==> src/rtl/keypad_pkg.sv <==
// Shared types and helpers for the keypad scan encoder.
package keypad_pkg;

    localparam int unsigned NUM_ROWS = 4;
    localparam int unsigned NUM_COLS = 4;
    localparam int unsigned CODE_W   = 4;

    typedef enum logic [1:0] {SCAN, DEBOUNCE, EMIT, WAIT_RELEASE} state_t;

    function automatic int unsigned max2(input int unsigned a, input int unsigned b);
        return (a > b) ? a : b;
    endfunction

    // Index of the lowest-numbered closed (low) row.
    function automatic logic [1:0] lowest_low(input logic [NUM_ROWS-1:0] rows);
        logic [1:0] idx;
        idx = 2'd0;
        for (int i = NUM_ROWS - 1; i >= 0; i--) begin
            if (!rows[i]) idx = 2'(i);
        end
        return idx;
    endfunction

    function automatic logic [NUM_COLS-1:0] col_drive(input logic [1:0] idx);
        return ~(4'b0001 << idx);
    endfunction

endpackage

==> src/rtl/keypad_row_sync.sv <==
// Two-flop synchroniser for the asynchronous keypad row lines; idles high (no key).
module keypad_row_sync
    import keypad_pkg::*;
(
    input  logic                clock,
    input  logic                reset,
    input  logic [NUM_ROWS-1:0] row,
    output logic [NUM_ROWS-1:0] rs
);

    logic [NUM_ROWS-1:0] meta;

    always_ff @(posedge clock) begin
        if (reset) begin
            meta <= '1;
            rs   <= '1;
        end else begin
            meta <= row;
            rs   <= meta;
        end
    end

endmodule

==> src/rtl/keypad_scan_encoder.sv <==
// 4x4 keypad scanner with debounce and 4-bit encoding feeding a FIFO write port.
// Optional auto-repeat while a key is held is enabled by defining KEYPAD_REPEAT_EN.
module keypad_scan_encoder
    import keypad_pkg::*;
#(
    parameter int unsigned SCAN_DIV        = 4,
    parameter int unsigned DEBOUNCE_CYCLES = 1000,
    parameter int unsigned REPEAT_DELAY    = 50000,
    parameter int unsigned REPEAT_RATE     = 10000
) (
    input  logic                clock,
    input  logic                reset,
    input  logic [NUM_ROWS-1:0] row,
    output logic [NUM_COLS-1:0] col,
    input  logic                full,
    output logic [CODE_W-1:0]   code,
    output logic                wr_enable,
    output logic                dropped,
    output logic                key_down
);

    localparam int unsigned MAX_P =
        max2(max2(SCAN_DIV, DEBOUNCE_CYCLES), max2(REPEAT_DELAY, REPEAT_RATE));
    localparam int unsigned CNT_W = $clog2(MAX_P) + 1;

    state_t              state;
    logic [1:0]          c_idx;
    logic [1:0]          r_idx;
    logic [NUM_ROWS-1:0] pat;
    logic [CNT_W-1:0]    cnt;
    logic [NUM_ROWS-1:0] rs;

`ifdef KEYPAD_REPEAT_EN
    logic [CNT_W-1:0]    rpt_cnt;
    logic                rpt_on;
    logic                rpt_first;
`endif

    keypad_row_sync u_sync (
        .clock (clock),
        .reset (reset),
        .row   (row),
        .rs    (rs)
    );

    always_ff @(posedge clock) begin
        if (reset) begin
            state     <= SCAN;
            c_idx     <= 2'd0;
            r_idx     <= 2'd0;
            pat       <= '1;
            cnt       <= '0;
            col       <= 4'b1110;
            code      <= '0;
            wr_enable <= 1'b0;
            dropped   <= 1'b0;
            key_down  <= 1'b0;
`ifdef KEYPAD_REPEAT_EN
            rpt_cnt   <= '0;
            rpt_on    <= 1'b0;
            rpt_first <= 1'b1;
`endif
        end else begin
            wr_enable <= 1'b0;
            dropped   <= 1'b0;
            unique case (state)
                SCAN: begin
                    if (cnt == CNT_W'(SCAN_DIV - 1)) begin
                        cnt <= '0;
                        if (rs == '1) begin
                            c_idx <= c_idx + 2'd1;
                            col   <= col_drive(c_idx + 2'd1);
                        end else begin
                            r_idx <= lowest_low(rs);
                            pat   <= rs;
                            state <= DEBOUNCE;
                        end
                    end else begin
                        cnt <= cnt + 1'b1;
                    end
                end
                DEBOUNCE: begin
                    if (rs == pat) begin
                        if (cnt == CNT_W'(DEBOUNCE_CYCLES - 1)) begin
                            cnt   <= '0;
                            state <= EMIT;
                        end else begin
                            cnt <= cnt + 1'b1;
                        end
                    end else begin
                        cnt   <= '0;
                        c_idx <= c_idx + 2'd1;
                        col   <= col_drive(c_idx + 2'd1);
                        state <= SCAN;
                    end
                end
                EMIT: begin
                    code     <= {r_idx, c_idx};
                    key_down <= 1'b1;
                    if (!full) wr_enable <= 1'b1;
                    else       dropped   <= 1'b1;
                    cnt      <= '0;
                    state    <= WAIT_RELEASE;
`ifdef KEYPAD_REPEAT_EN
                    rpt_cnt   <= '0;
                    rpt_on    <= 1'b1;
                    rpt_first <= 1'b1;
`endif
                end
                WAIT_RELEASE: begin
                    if (rs == '1) begin
                        if (cnt == CNT_W'(DEBOUNCE_CYCLES - 1)) begin
                            cnt      <= '0;
                            key_down <= 1'b0;
                            c_idx    <= c_idx + 2'd1;
                            col      <= col_drive(c_idx + 2'd1);
                            state    <= SCAN;
                        end else begin
                            cnt <= cnt + 1'b1;
                        end
                    end else begin
                        cnt <= '0;
                    end
`ifdef KEYPAD_REPEAT_EN
                    // Any deviation from the latched pattern ends repeat for this press.
                    if (rs != pat) begin
                        rpt_on <= 1'b0;
                    end else if (rpt_on) begin
                        if (rpt_cnt == (rpt_first ? CNT_W'(REPEAT_DELAY - 1)
                                                  : CNT_W'(REPEAT_RATE - 1))) begin
                            rpt_cnt   <= '0;
                            rpt_first <= 1'b0;
                            if (!full) wr_enable <= 1'b1;
                            else       dropped   <= 1'b1;
                        end else begin
                            rpt_cnt <= rpt_cnt + 1'b1;
                        end
                    end
`endif
                end
            endcase
        end
    end

endmodule

==> config.mk <==
export PLATFORM = ihp-sg13g2
export DESIGN_NAME = keypad_scan_encoder
export DESIGN_NICKNAME = d
export VERILOG_FILES = /design/src/rtl/keypad_pkg.sv /design/src/rtl/keypad_row_sync.sv /design/src/rtl/keypad_scan_encoder.sv
export SDC_FILE = /design/constraint.sdc
export NUM_CORES = 1
export LEC_CHECK = 0
export ABC_CLOCK_PERIOD_IN_PS = 1300
export BUFFER_PORTS_ARGS = -buffer_cell sg13g2_buf_2
export CELL_PAD_IN_SITES_DETAIL_PLACEMENT = 0
export CELL_PAD_IN_SITES_GLOBAL_PLACEMENT = 1
export CORE_ASPECT_RATIO = 0.9
export CORE_MARGIN = 22
export CORE_UTILIZATION = 48
export DETAILED_ROUTE_END_ITERATION = 8
export PLACE_DENSITY_LB_ADDON = 0.1
export SLEW_MARGIN = 20
export SYNTH_ARGS = -nofsm -noshare
export SYNTH_HDL_FRONTEND = slang
export SYNTH_SLANG_ARGS = --single-unit
==> constraint.sdc <==
create_clock -name clock -period 1.3 [get_ports clock]
set_input_delay 0.065 -clock clock [delete_from_list [all_inputs] [get_ports clock]]
set_output_delay 0.065 -clock clock [all_outputs]
set_load 0.02 [all_outputs]
Word-level counts from Yosys, hierarchy flattened. Cells that the tools add are included.

Bits in registers: 46. Input port bits: 7. Output and inout port bits: 11. Word-level logic and storage cells: 73.

$add $sub $neg: 2. Eq/ne operators: 14. Shifts and indexed selects: 1. Muxes and demuxes: 33. Bitwise logic cells: 3. Reductions and logical operators: 8.

Operators by type and width (number): 17-bit 2-to-1 mux (4); 17-bit case mux with 4 select lines (1); 2-bit 2-to-1 mux (15); 4-bit 2-to-1 mux (5); 17-bit by 1-bit adder with 17-bit output (second input constant) (1); 17-bit by 10-bit == test with 1-bit output (second input constant) (1); 17-bit by 2-bit == test with 1-bit output (second input constant) (1); 2-bit inequality test (second input constant) (6); 4-bit case mux with 3 select lines (1); 2-bit case mux with 4 select lines (1); 2-bit case mux with 3 select lines (1); 3-bit AND reduction (2); 6-bit AND reduction (1); 5-bit AND reduction (1); 2-bit == test (second input constant) (2); 4-bit == test (1); 4-bit == test (second input constant) (1); 1-bit 2-to-1 mux (4); 4-bit NOT (1); 1-bit by 2-bit left shift with 4-bit output (first input constant) (1); 3-bit inequality test (second input constant) (1); 3-bit nonzero test (1); 2-bit by 1-bit adder with 2-bit output (second input constant) (1); 2-bit by 1-bit == test with 1-bit output (second input constant) (1); 5 further kinds (6).

Depth between registers and ports, before layout. Gate-level depths: netlist of the first run.

Depth after elaboration: 6. Gate-level depth with buffers: 7. Depth with buffers taken out: 6.

By module. Synthesis of the first run repeated with hierarchy kept, for this count alone.

Cells, all modules: 237. Area total of the unflattened synthesis: 4214.7 µm².

Modules (own cells, without submodules): keypad_scan_encoder (instances 1, cells an instance 220, area an instance 3743.0 µm², seq. area each 1861.6 µm²); keypad_row_sync (instances 1, cells an instance 17, area an instance 471.7 µm², seq. area each 391.9 µm²).

Least setup slack after synthesis of the first run. OpenSTA, ideal clock, no wires.

Path type: reg-to-reg. Start point: reg cnt[11]. End point: reg r_idx[0]. Library setup time: 0.126 ns. Arrival time: 1.066 ns. Data required time: 1.174 ns. Path slack: 0.108 ns. Stages on the path, launching flop included: 8. Buffers on the path: 1. Clock period less this slack: 1.192 ns. Cell sequence: dfrbpq_1 nor4_2 nand3_1 or3_2 buf_4 nor2_2 nand3_1 a21oi_1.

Word-level cells in the longest chain between the ends: 2.

RTL lines: start: declaration (line keypad_scan_encoder.sv:30) `logic [CNT_W-1:0] cnt;`; start signal: assignment (line keypad_scan_encoder.sv:79) `cnt <= cnt + 1'b1;`; start signal: assignment (line keypad_scan_encoder.sv:88) `cnt <= cnt + 1'b1;`; start signal: assignment (line keypad_scan_encoder.sv:119) `cnt <= cnt + 1'b1;`; 17-bit by 2-bit == test with 1-bit output (line keypad_scan_encoder.sv:68) `if (cnt == CNT_W'(SCAN_DIV - 1)) begin`; 3-bit AND reduction (no line); end signal: assignment (line keypad_scan_encoder.sv:74) `r_idx <= lowest_low(rs);`; end: declaration (line keypad_scan_encoder.sv:28) `logic [1:0] r_idx;`.

Every way passes these cells. A chain may end at the register's enable or synchronous reset.

Worst setup path in the final report of the first run.
Start point: reg cnt[5]. End point: reg col[2].

Word-level cells in the longest chain between the ends: 3. Elaborated cells between the ends (all ways): 5. Those cells by class: 4 x eq/ne; 1 x reduce/logical.

RTL lines: 17-bit by 10-bit == test with 1-bit output or 17-bit by 2-bit == test with 1-bit output (tied branches) (line keypad_scan_encoder.sv:112, keypad_scan_encoder.sv:68); 2-bit inequality test (no line); 6-bit AND reduction (no line) (*); end signal: assignment (line keypad_scan_encoder.sv:72) `col <= col_drive(c_idx + 2'd1);`; end signal: assignment (line keypad_scan_encoder.sv:93) `col <= col_drive(c_idx + 2'd1);`; end signal: assignment (line keypad_scan_encoder.sv:116) `col <= col_drive(c_idx + 2'd1);`; end: declaration (line keypad_scan_encoder.sv:14) `output logic [NUM_COLS-1:0] col,`.

Mark *: on every way between the ends. The rest lies on a longest branch, timed or not.

==> out/qor.csv, run 1 <==
stage;metric;value;unit
outcome;status;complete, no violations;
logic_synthesis;synthesized flop and latch total;46;
floorplan;placement row count;22;
cells_and_area;Post-Route Utilization;61.7;%
logic_synthesis;top post-synthesis cells by count;46 x dfrbpq_1, 26 x nor2_1, 19 x nand2_1;
grt;GRT Max-Usage Layer;Metal2;
grt;GR Util Metal3;7.74;%
pwr;Lkg Pwr;207;nW
flow_run;Max-cap violations;0;
floorplan;chip height;130;um
pwr;clock share of power;20.8;%
grt;largest net degree at the start of global routing;9;
grt;first-pass GRT wire length;9400;um
drt;TritonRoute pass-1 iters;4;
clocking;H-tree depth;3;
cells_and_area;post-route cell area;4880;um^2
placed_design;Setup WS pre-CTS;0.0288;ns
grt;grt total ovfl;0;
sta;count of final max-slew check failures;0;
cells_and_area;ant diodes;0;
sta;Final WS setup;0.0374;ns
sta;max-fanout violation count;0;
logic_synthesis;Syn Area/Cell;18.0;um^2
logic_synthesis;post-synth cell types;29;
sta;RSZ-0062 raised after global routing;yes;
cells_and_area;share of layout cells above drive strength 1;13.3;%
pwr;NetSw;0.372;mW
floorplan;Die Width;139;um
placed_design;post-DP HPWL;4560;um
critical_path;Critical Path Source Type;flip-flop;
drt;DRT Wirelength;5900;um
floorplan;Starting Density;49.8;%
placed_design;GP Congestion;0.498;
sta;Period Utilization, post-route;97.1;%
logic_synthesis;Synth Cell Area;3940;um^2
critical_path;crit path kind;reg2reg;
drt;vias per std cell;5.02;
critical_path;FF-to-FF Start;cnt[5];
clocking;clock latency on the worst-skew pair;0.22;ns
pwr;Max VDD drop;3010;uV
logic_synthesis;Synth area leaders;dfrbpq_1 57%, nor2_1 4.8%, xnor2_1 4.1%;
logic_synthesis;post-synth top area share;57.2;%
floorplan;n_taps;0;
cells_and_area;Final #Nets;331;
floorplan;die area;18100;um^2
pwr;total design power;2.59;mW
grt;Metal2 Use GR;11.2;%
drt;via count;1627;
drt;Routed WL per cell;18.2;um
logic_synthesis;Synthesis Warnings;1;
cells_and_area;FILL cells;430;
pwr;pwr dens;530;nW/um^2
logic_synthesis;Synth Instances;219;
clocking;CTS buffer count;9;
drt;drt first-iter violations;82;
critical_path;Arrival @ worst endpoint;1.37;ns
sta;clk_skew;0.00260;ns
clocking;Clock Pin Slew Worst Setup and Hold Paths;0.04;ns
floorplan;I/O Pins;18;
pwr;sequential share of power;73.9;%
sta;final hold vios;0;
clocking;root buffer selected by CTS;buf_4;
critical_path;CP Max Fanout;5;
sta;worst slew pin tran;0.204;ns
placed_design;Cell Area, Placed;4590;um^2
logic_synthesis;Synth area leader;dfrbpq_1;
placed_design;Port Buf Inserts;17;
sta;fmax;0.792;GHz
sta;Setup-failing EPs final;0;
floorplan;core footprint;7900;um^2
hold_path;min-delay src;reset;
grt;number of global-route vias before repair;1683;
sta;Tmin final;1.26;ns
clocking;TritonCTS clock tree;built;
clocking;clock tree buffer depth;2;
grt;total track usage;4.63;%
grt;initial antenna violation count;0;
hold_path;Hold WC Path Type;in2reg;
logic_synthesis;most common cell in the synthesized netlist;dfrbpq_1;
drt;Post-DRT Antenna Nets;0;
logic_synthesis;ys flop type;dfrbpq_1;
drt;DRC Markers;0;
clocking;Sink Count;46;
grt;Metal4 GRT Util;0;%
critical_path;Critical path origin;cnt[5];
cells_and_area;area grow syn2layout;23.9;%
pwr;Internal Pwr Total;2.21;mW
sta;Min Hold Slack;0.0842;ns
critical_path;CP Capture Type;flip-flop;
pwr;Logic pwr share;5.3;%
pwr;switching share of power;14.4;%
critical_path;WP data required;1.41;ns
sta;Max transition margin;91.9;%
logic_synthesis;Seq/Total Area, Yosys;57.2;%
-- power groups by stage --
stage | Clock (mW) | Combinational (mW) | Sequential [mW]
2_1_floorplan | 0 | 0.0858 | 1.93
3_3_place_gp | 0 | 0.122 | 1.93
3_5_place_dp | 0 | 0.122 | 1.93
4_1_cts | 0.563 | 0.132 | 1.91
5_1_grt | 0.609 | 0.153 | 1.91
6_report | 0.537 | 0.137 | 1.91
-- metrics by stage --
stage,instances,setup TNS (ns)
after detailed placement,305,0
after floorplan,264,0
after global placement,305,0
after global routing,324,-0.154
final,324,0
after CTS,321,0
-- cells by family (layout without fill, tap and decap cells) --
kind of cell	Yosys count	after routing	share of synthesized area, %
AO/OA/AOI/OAI	29	29	6.86
XOR/XNOR	19	19	7.00
buffers and inverters	12	72	2.16
flip-flops	46	46	57.2
multiplexers	4	4	1.84
other	1	46	0.184
AND/OR/NAND/NOR	108	108	24.7
-- final timing paths --
kind	cells after the start	endpoint	slack, ns
max	7	col[2]	0.04
min	2	u_sync.meta[3]	0.08
max reg2reg	7	col[2]	0.04
min reg2reg	1	u_sync.rs[2]	0.29
-- critical path, cell delays in order (launching register included) --
cell and delay, ns:
dfrbpq_1 0.19, buf_1 0.10, nand3_1 0.08, or2_1 0.19, nor3_2 0.14, and4_1 0.22, nor2_2 0.09, mux2_1 0.14
-- timing repair --
action,in CTS,in global routing
resized for setup,0,7
setup endpoints to repair,0,17
endpoints found under the hold margin,6,0
setup buffers,0,3
hold buffers,5,0
-- routing by layer --
layer / wire [um] / vias up
Metal1: - / 941
Metal4: 48 / 0
Metal2: 3210 / 678
Metal3: 2640 / 8
Metal5: 0 / -
-- layout make-up --
| class | instances | area (um^2) | share of cell area (%) |
|---|---|---|---|
| clock buffer | 9 | 131 | 2.68 |
| inverter | 6 | 32.7 | 0.669 |
| clock inverter | 2 | 10.9 | 0.223 |
| tie | 46 | 334 | 6.84 |
| multi-input combinational | 160 | 1630 | 33.5 |
| sequential | 46 | 2260 | 46.3 |
| timing repair buffer | 55 | 481 | 9.85 |
-- registers in the layout, indices dropped and copies added, names as in the netlist, 2 cells and up --
name,cells
col,4
u_sync.meta,4
pat,4
cnt,17
c_idx,2
code,4
r_idx,2
state,2
u_sync.rs,4
-- cell usage in the layout, fill, tap and decap left out --
master | Yosys | final
tiehi | 1 | 46
dfrbpq_1 | 46 | 44
buf_1 | 4 | 30
nor2_1 | 26 | 26
buf_2 | 1 | 20
nand2_1 | 19 | 19
nand3_1 | 14 | 14
o21ai_1 | 14 | 14
a21oi_1 | 13 | 13
or2_1 | 12 | 12
xnor2_1 | 11 | 11
buf_4 | 1 | 9
and2_1 | 8 | 8
inv_1 | 6 | 8
xor2_1 | 8 | 8
nand4_1 | 7 | 7
dlygate4sd3_1 | 0 | 5
nor4_2 | 1 | 4
nor3_1 | 5 | 4
mux2_1 | 4 | 4
and3_1 | 3 | 2
and4_1 | 2 | 2
a21o_1 | 2 | 2
nor3_2 | 1 | 2
or2_2 | 2 | 2
nor2_2 | 2 | 2
dfrbpq_2 | 0 | 2
and3_2 | 0 | 1
or3_1 | 1 | 1
nor2b_1 | 1 | 1
or3_2 | 1 | 1
(Power assumes the default switching activity.)
==> inputs of run 2 (changes only) <==
--- a/config.mk
+++ b/config.mk
@@ -7,13 +7,11 @@
 export LEC_CHECK = 0
 export ABC_CLOCK_PERIOD_IN_PS = 1300
 export BUFFER_PORTS_ARGS = -buffer_cell sg13g2_buf_2
-export CELL_PAD_IN_SITES_DETAIL_PLACEMENT = 0
-export CELL_PAD_IN_SITES_GLOBAL_PLACEMENT = 1
 export CORE_ASPECT_RATIO = 0.9
 export CORE_MARGIN = 22
-export CORE_UTILIZATION = 48
+export CORE_UTILIZATION = 56
 export DETAILED_ROUTE_END_ITERATION = 8
-export PLACE_DENSITY_LB_ADDON = 0.1
+export PLACE_DENSITY = 0.77
 export SLEW_MARGIN = 20
 export SYNTH_ARGS = -nofsm -noshare
 export SYNTH_HDL_FRONTEND = slang
==> run 2 against run 1 <==
Net effect: cell area up 0.11%; worst hold slack gained 0.20 ns; sequential share of layout area decreased by 0.089 points; non-clock buffer count unchanged; setup slack better by 0.036 ns; sequential power about the same; critical path type unchanged; largest power group unchanged.
==> out/qor.csv, run 2 (synthesis gave the netlist of run 1 again) <==
stage;metric;value;unit;change
outcome;status;complete, no violations;;
sta;Period Utilization, post-route;94.3;%;-2.8 points
sta;Setup-failing EPs final;0;;unchanged
drt;vias per std cell;5.11;;+1.7%
flow_run;Max-cap violations;0;;unchanged
drt;DRC Markers;0;;unchanged
placed_design;Port Buf Inserts;17;;unchanged
clocking;root buffer selected by CTS;buf_4;;
grt;total track usage;5.31;%;+0.68 points
drt;drt first-iter violations;75;;-8.5%
floorplan;die area;16400;um^2;-9.7%
floorplan;chip height;124;um;-4.9%
grt;number of global-route vias before repair;1763;;+4.8%
critical_path;Worst Path Buf+Inv;1;;unchanged
clocking;CTS buffer count;9;;unchanged
cells_and_area;most common cell after layout, fill and taps aside;tiehi;;
floorplan;placement row count;20;;-9.1%
cells_and_area;Most flops, register;cnt;;
clocking;clock latency on the worst-skew pair;0.23;ns;about the same
sta;max-fanout violation count;0;;unchanged
critical_path;WP data required;1.41;ns;about the same
cells_and_area;ant diodes;0;;unchanged
critical_path;Arrival @ worst endpoint;1.34;ns;-0.03 ns
critical_path;Critical Path Source Type;flip-flop;;
pwr;pwr dens;530;nW/um^2;about the same
sta;setup TNS;0;ns;unchanged
pwr;NetSw;0.374;mW;+0.72%
pwr;Internal Pwr Total;2.21;mW;about the same
sta;clk_skew;0.00310;ns;+0.000499 ns
drt;via count;1655;;+1.7%
critical_path;CP Max Fanout;5;;unchanged
pwr;clock share of power;20.8;%;about the same
critical_path;Worst path top cell family by delay;simple AND/OR/NAND/NOR gates;;
cells_and_area;most frequent cells in the layout;46 x tiehi, 45 x dfrbpq_1, 29 x buf_1;;
critical_path;crit path kind;reg2reg;;
sta;final hold vios;0;;unchanged
cells_and_area;area grow syn2layout;24.0;%;
clocking;clock tree buffer depth;2;;unchanged
drt;Routed WL per cell;18.0;um;-0.92%
sta;Tmin final;1.23;ns;-0.0363 ns
grt;first-pass GRT wire length;9910;um;+5.5%
clocking;H-tree depth;3;;unchanged
sta;fmax;0.815;GHz;+3.0%
floorplan;I/O Pins;18;;unchanged
sta;Max transition margin;92.0;%;+0.15 points
grt;initial antenna violation count;0;;unchanged
grt;largest net degree at the start of global routing;9;;unchanged
floorplan;core footprint;6680;um^2;-16%
clocking;Clock Pin Slew Worst Setup and Hold Paths;0.04;ns;about the same
critical_path;crit path cell chain;buf_1 -> nand2_1 -> or2_2 -> nor3_2 -> and4_1 -> nor2_2 -> mux2_1;;
sta;Final WS setup;0.0736;ns;+0.0363 ns
pwr;Lkg Pwr;139;nW;-33%
drt;Post-DRT Antenna Nets;0;;unchanged
sta;worst slew pin tran;0.201;ns;-0.00377 ns
placed_design;Setup WS pre-CTS;0.0379;ns;+0.00907 ns
pwr;switching share of power;14.5;%;+0.086 points
cells_and_area;share of layout cells above drive strength 1;13.0;%;-0.31 points
pwr;Max VDD drop;4150;uV;+38%
pwr;total design power;2.59;mW;+0.13%
pwr;sequential share of power;73.7;%;-0.2 points
drt;DRT Wirelength;5840;um;-0.92%
clocking;Sink Count;46;;unchanged
critical_path;slowest CP cell;and4_1;;
hold_path;Hold WC Path Type;reg2reg;;
sta;count of final max-slew check failures;0;;unchanged
floorplan;Starting Density;59.0;%;+9.2 points
placed_design;GP Congestion;0.511;;+2.7%
placed_design;post-DP HPWL;4470;um;-2.0%
cells_and_area;number of flip-flops under the largest register name;17;;unchanged
critical_path;CP Capture Type;flip-flop;;
drt;TritonRoute pass-1 iters;4;;unchanged
grt;grt total ovfl;0;;unchanged
critical_path;crit-path max cell delay;0.21;ns;about the same
floorplan;Die Width;132;um;-5.1%
clocking;TritonCTS clock tree;built;;
floorplan;n_taps;0;;unchanged
pwr;Logic pwr share;5.5;%;+0.2 points
cells_and_area;Final #Nets;331;;unchanged
==> run 2: power by group through the flow <==
stage	clock network (mW)	logic, mW	registers (mW)
after floorplan	0	0.0858	1.93
after global placement	0	0.123	1.93
after detailed placement	0	0.125	1.93
after CTS	0.563	0.136	1.91
after global routing	0.606	0.159	1.91
final	0.539	0.142	1.91
==> run 2: repair_timing <==
action	CTS	global route
endpoints found under the setup margin	0	21
endpoints found under the hold margin	7	0
hold buffers	6	0
setup buffers	0	3
gates resized for setup	0	7
==> run 2: per-stage QoR <==
stage	util [%]	hold slack, ns	instance area, um^2	cells
2_1_floorplan	-	0.124	4270	264
3_3_place_gp	68.6	0.195	4580	304
3_5_place_dp	68.6	0.204	4580	304
4_1_cts	72.2	0.288	4820	321
5_1_grt	73.2	0.306	4880	324
6_report	73.2	0.287	4880	324
==> run 2: final timing paths <==
path | from | to | slack (ns) | cells past startpoint
setup / recovery | cnt[6] | col[1] | 0.07 | 7
hold reg to reg | u_sync.meta[0] | u_sync.rs[0] | 0.29 | 1
hold / removal | u_sync.meta[0] | u_sync.rs[0] | 0.29 | 1
setup reg to reg | cnt[6] | col[1] | 0.07 | 7
==> run 2: cell type report <==
cell class,count,area (um^2)
Inverter,6,32.7
Sequential cell,46,2260
Fill cell,295,1790
Timing Repair Buffer,55,495
Multi-Input combinational cell,160,1630
Tie cell,46,334
Clock inverter,2,10.9
Clock buffer,9,131
==> run 2: layer usage <==
metal	global-route usage (%)	up-vias	routed length (um)
Metal4	0	0	49
Metal3	8.21	9	2520
Metal5	0	-	0
Metal2	13.6	702	3280
Metal1	-	944	-
==> run 2: worst reg2reg max path, stage by stage (launching register included) <==
cell      delay, ns
dfrbpq_1       0.20
buf_1          0.10
nand2_1        0.08
or2_2          0.18
nor3_2         0.12
and4_1         0.21
nor2_2         0.09
mux2_1         0.14
==> inputs of run 3 (changes only) <==
--- a/config.mk
+++ b/config.mk
@@ -7,11 +7,13 @@
 export LEC_CHECK = 0
 export ABC_CLOCK_PERIOD_IN_PS = 1300
 export BUFFER_PORTS_ARGS = -buffer_cell sg13g2_buf_2
+export CELL_PAD_IN_SITES_DETAIL_PLACEMENT = 1
+export CELL_PAD_IN_SITES_GLOBAL_PLACEMENT = 1
 export CORE_ASPECT_RATIO = 0.9
 export CORE_MARGIN = 22
-export CORE_UTILIZATION = 56
+export CORE_UTILIZATION = 48
 export DETAILED_ROUTE_END_ITERATION = 8
-export PLACE_DENSITY = 0.77
+export PLACE_DENSITY = 0.8
 export SLEW_MARGIN = 20
 export SYNTH_ARGS = -nofsm -noshare
 export SYNTH_HDL_FRONTEND = slang
==> run 3 against run 2 <==
Net effect: sequential share of layout area is 0.53 points lower; die area grew 11%; register-to-register slack got worse by 0.04 ns; sequential cell count unchanged; worst hold slack worse by 0.19 ns; non-clock buffer count is 9 higher; total power rose by 1.1%; largest cell class unchanged; largest power group unchanged.
==> out/qor.csv, run 3 (synthesis gave the netlist of run 1 again) <==
stage;metric;value;unit;change
outcome;status;complete, no violations;;
critical_path;WP data required;1.40;ns;about the same
drt;Routed WL per cell;21.8;um;+21%
critical_path;crit path kind;reg2reg;;
placed_design;Setup WS pre-CTS;0.00168;ns;-0.0362 ns
clocking;root buffer selected by CTS;buf_4;;
critical_path;Critical Path Source Type;flip-flop;;
drt;DRC Markers;0;;unchanged
grt;largest net degree at the start of global routing;9;;unchanged
floorplan;die area;18100;um^2;+11%
hold_path;Hold WC Path Type;in2reg;;
pwr;Max VDD drop;3560;uV;-14%
floorplan;I/O Pins;18;;unchanged
critical_path;slowest CP cell;or3_2;;
drt;vias per std cell;5.17;;+1.2%
critical_path;worst reg2reg setup slack;0.04;ns;-0.04 ns
floorplan;chip height;130;um;+5.2%
cells_and_area;most common cell after layout, fill and taps aside;tiehi;;
cells_and_area;Final #Nets;340;;+2.7%
drt;drt first-iter violations;58;;-23%
flow_run;Max-cap violations;0;;unchanged
clocking;TritonCTS clock tree;built;;
placed_design;Placed Cells incl. Taps;306;;+0.66%
drt;TritonRoute pass-1 iters;4;;unchanged
grt;total track usage;5.66;%;+0.35 points
clocking;clock tree buffer depth;2;;unchanged
clocking;H-tree depth;3;;unchanged
sta;count of final max-slew check failures;0;;unchanged
sta;Period Utilization, post-route;97.1;%;+2.8 points
floorplan;Die Width;139;um;+5.4%
sta;worst slew pin tran;0.230;ns;+0.0290 ns
critical_path;CP Capture Type;flip-flop;;
clocking;Clock Pin Slew Worst Setup and Hold Paths;0.05;ns;about the same
grt;grt total ovfl;0;;unchanged
cells_and_area;post-route insts no fill;333;;+2.8%
cells_and_area;number of flip-flops under the largest register name;17;;unchanged
cells_and_area;post-route cell area;4950;um^2;+1.4%
clocking;Sink Count;46;;unchanged
critical_path;CP Max Fanout;6;;+1
drt;Post-DRT Antenna Nets;0;;unchanged
critical_path;crit-path max cell delay;0.20;ns;about the same
placed_design;GP Congestion;0.500;;-2.2%
floorplan;Starting Density;49.8;%;-9.2 points
sta;Max transition margin;90.8;%;-1.2 points
critical_path;crit path cell chain;nor4_2 -> nand3_1 -> buf_2 -> or3_2 -> nor2_2 -> buf_1 -> nor2_1 -> nor2_1;;
pwr;pwr dens;529;nW/um^2;-0.31%
drt;via count;1722;;+4.0%
cells_and_area;FILL cells;506;;+72%
drt;DRT Wirelength;7240;um;+24%
grt;number of global-route vias before repair;1790;;+1.5%
critical_path;FF-to-FF Start;cnt[11];;
critical_path;Arrival @ worst endpoint;1.36;ns;+0.02 ns
sta;Final WS setup;0.0378;ns;-0.0358 ns
clocking;CTS buffer count;9;;unchanged
cells_and_area;most frequent cells in the layout;46 x tiehi, 42 x dfrbpq_1, 36 x buf_1;;
cells_and_area;Post-Route Utilization;62.7;%;-10 points
floorplan;n_taps;0;;unchanged
floorplan;placement row count;22;;+10%
cells_and_area;Most flops, register;cnt;;
cells_and_area;Multi-input gate area;1630;um^2;+0.11%
sta;clk_skew;0.0112;ns;+0.00811 ns
critical_path;Worst Path Buf+Inv;2;;+1
placed_design;Port Buf Inserts;17;;unchanged
hold_path;hold path depth;2;;+1
cells_and_area;Register Area;2260;um^2;+0.24%
hold_path;Worst Hold End;u_sync.rs[3];;
sta;Setup-failing EPs final;0;;unchanged
cells_and_area;ant diodes;0;;unchanged
placed_design;Cell Area, Placed;4600;um^2;+0.36%
grt;first-pass GRT wire length;11300;um;+14%
sta;Tmin final;1.26;ns;+0.0358 ns
critical_path;RR Endpoint;r_idx[1];;
floorplan;core footprint;7900;um^2;+18%
placed_design;post-DP HPWL;5460;um;+22%
pwr;Lkg Pwr;178;nW;+28%
cells_and_area;share of layout cells above drive strength 1;14.4;%;+1.5 points
clocking;clock latency on the worst-skew pair;0.24;ns;about the same
hold_path;min-delay src;reset;;
sta;fmax;0.792;GHz;-2.8%
sta;final hold vios;0;;unchanged
sta;max-fanout violation count;0;;unchanged
cells_and_area;area grow syn2layout;25.7;%;
grt;initial antenna violation count;0;;unchanged
critical_path;most frequent CP cell;nor2_1;;
critical_path;Worst path top cell family by delay;simple AND/OR/NAND/NOR gates;;
critical_path;reg2reg path depth;8;;+1
## run 3: worst max-delay path by stage
stage	from	endpoint	slack, ns	cells past startpoint
after global placement	cnt[3]	col[1]	0.06	7
after detailed placement	cnt[11]	col[3]	0.002	7
final	cnt[11]	r_idx[1]	0.04	8
after global routing	cnt[12]	r_idx[1]	-0.04	8
after floorplan	cnt[11]	r_idx[0]	0.11	7
after CTS	cnt[7]	pat[3]	0.01	6
## run 3: report_power, final
part | internal [mW] | switching (mW)
Sequential | 1.90 | 0.0148
Clock | 0.259 | 0.299
Combinational | 0.0626 | 0.0861
Total | 2.22 | 0.400
## run 3: area by class of cell
| type | count | share of cell area [%] |
|---|---|---|
| Multi-Input combinational cell | 160 | 32.9 |
| Timing Repair Buffer | 64 | 11.2 |
| Inverter | 6 | 0.659 |
| Tie cell | 46 | 6.74 |
| Clock inverter | 2 | 0.220 |
| Sequential cell | 46 | 45.6 |
| Clock buffer | 9 | 2.64 |
## run 3: repair_timing
action | 4_1_cts | 5_1_grt
pin swaps | 0 | 14
setup buffers | 0 | 11
hold buffers | 5 | 0
endpoints found under the setup margin | 2 | 21
hold endpoints to repair | 6 | 0
gates resized for setup | 1 | 11
## run 3: routing by layer
| metal | GRT usage [%] | share of wire (%) | wire length [um] |
|---|---|---|---|
| Metal2 | 14.4 | 58 | 4170 |
| Metal3 | 8.84 | 40 | 2880 |
| Metal4 | 0 | 2.6 | 186 |
| Metal5 | 0 | 0.15 | 11 |
## run 3: metrics by stage
step / hold WS [ns] / power (mW) / TNS (ns)
2_1_floorplan: 0.124 / 2.02 / 0
3_3_place_gp: 0.198 / 2.05 / 0
3_5_place_dp: 0.198 / 2.06 / 0
4_1_cts: 0.0898 / 2.63 / 0
5_1_grt: 0.0844 / 2.71 / -0.179
6_report: 0.0925 / 2.62 / 0
## run 3: worst register-to-register path, delay by kind of cell, from the launching register on
| kind | cells | stage delay [ns] |
|---|---|---|
| buf+inv | 2 | 0.23 |
| flops | 1 | 0.19 |
| simple gates | 6 | 0.70 |
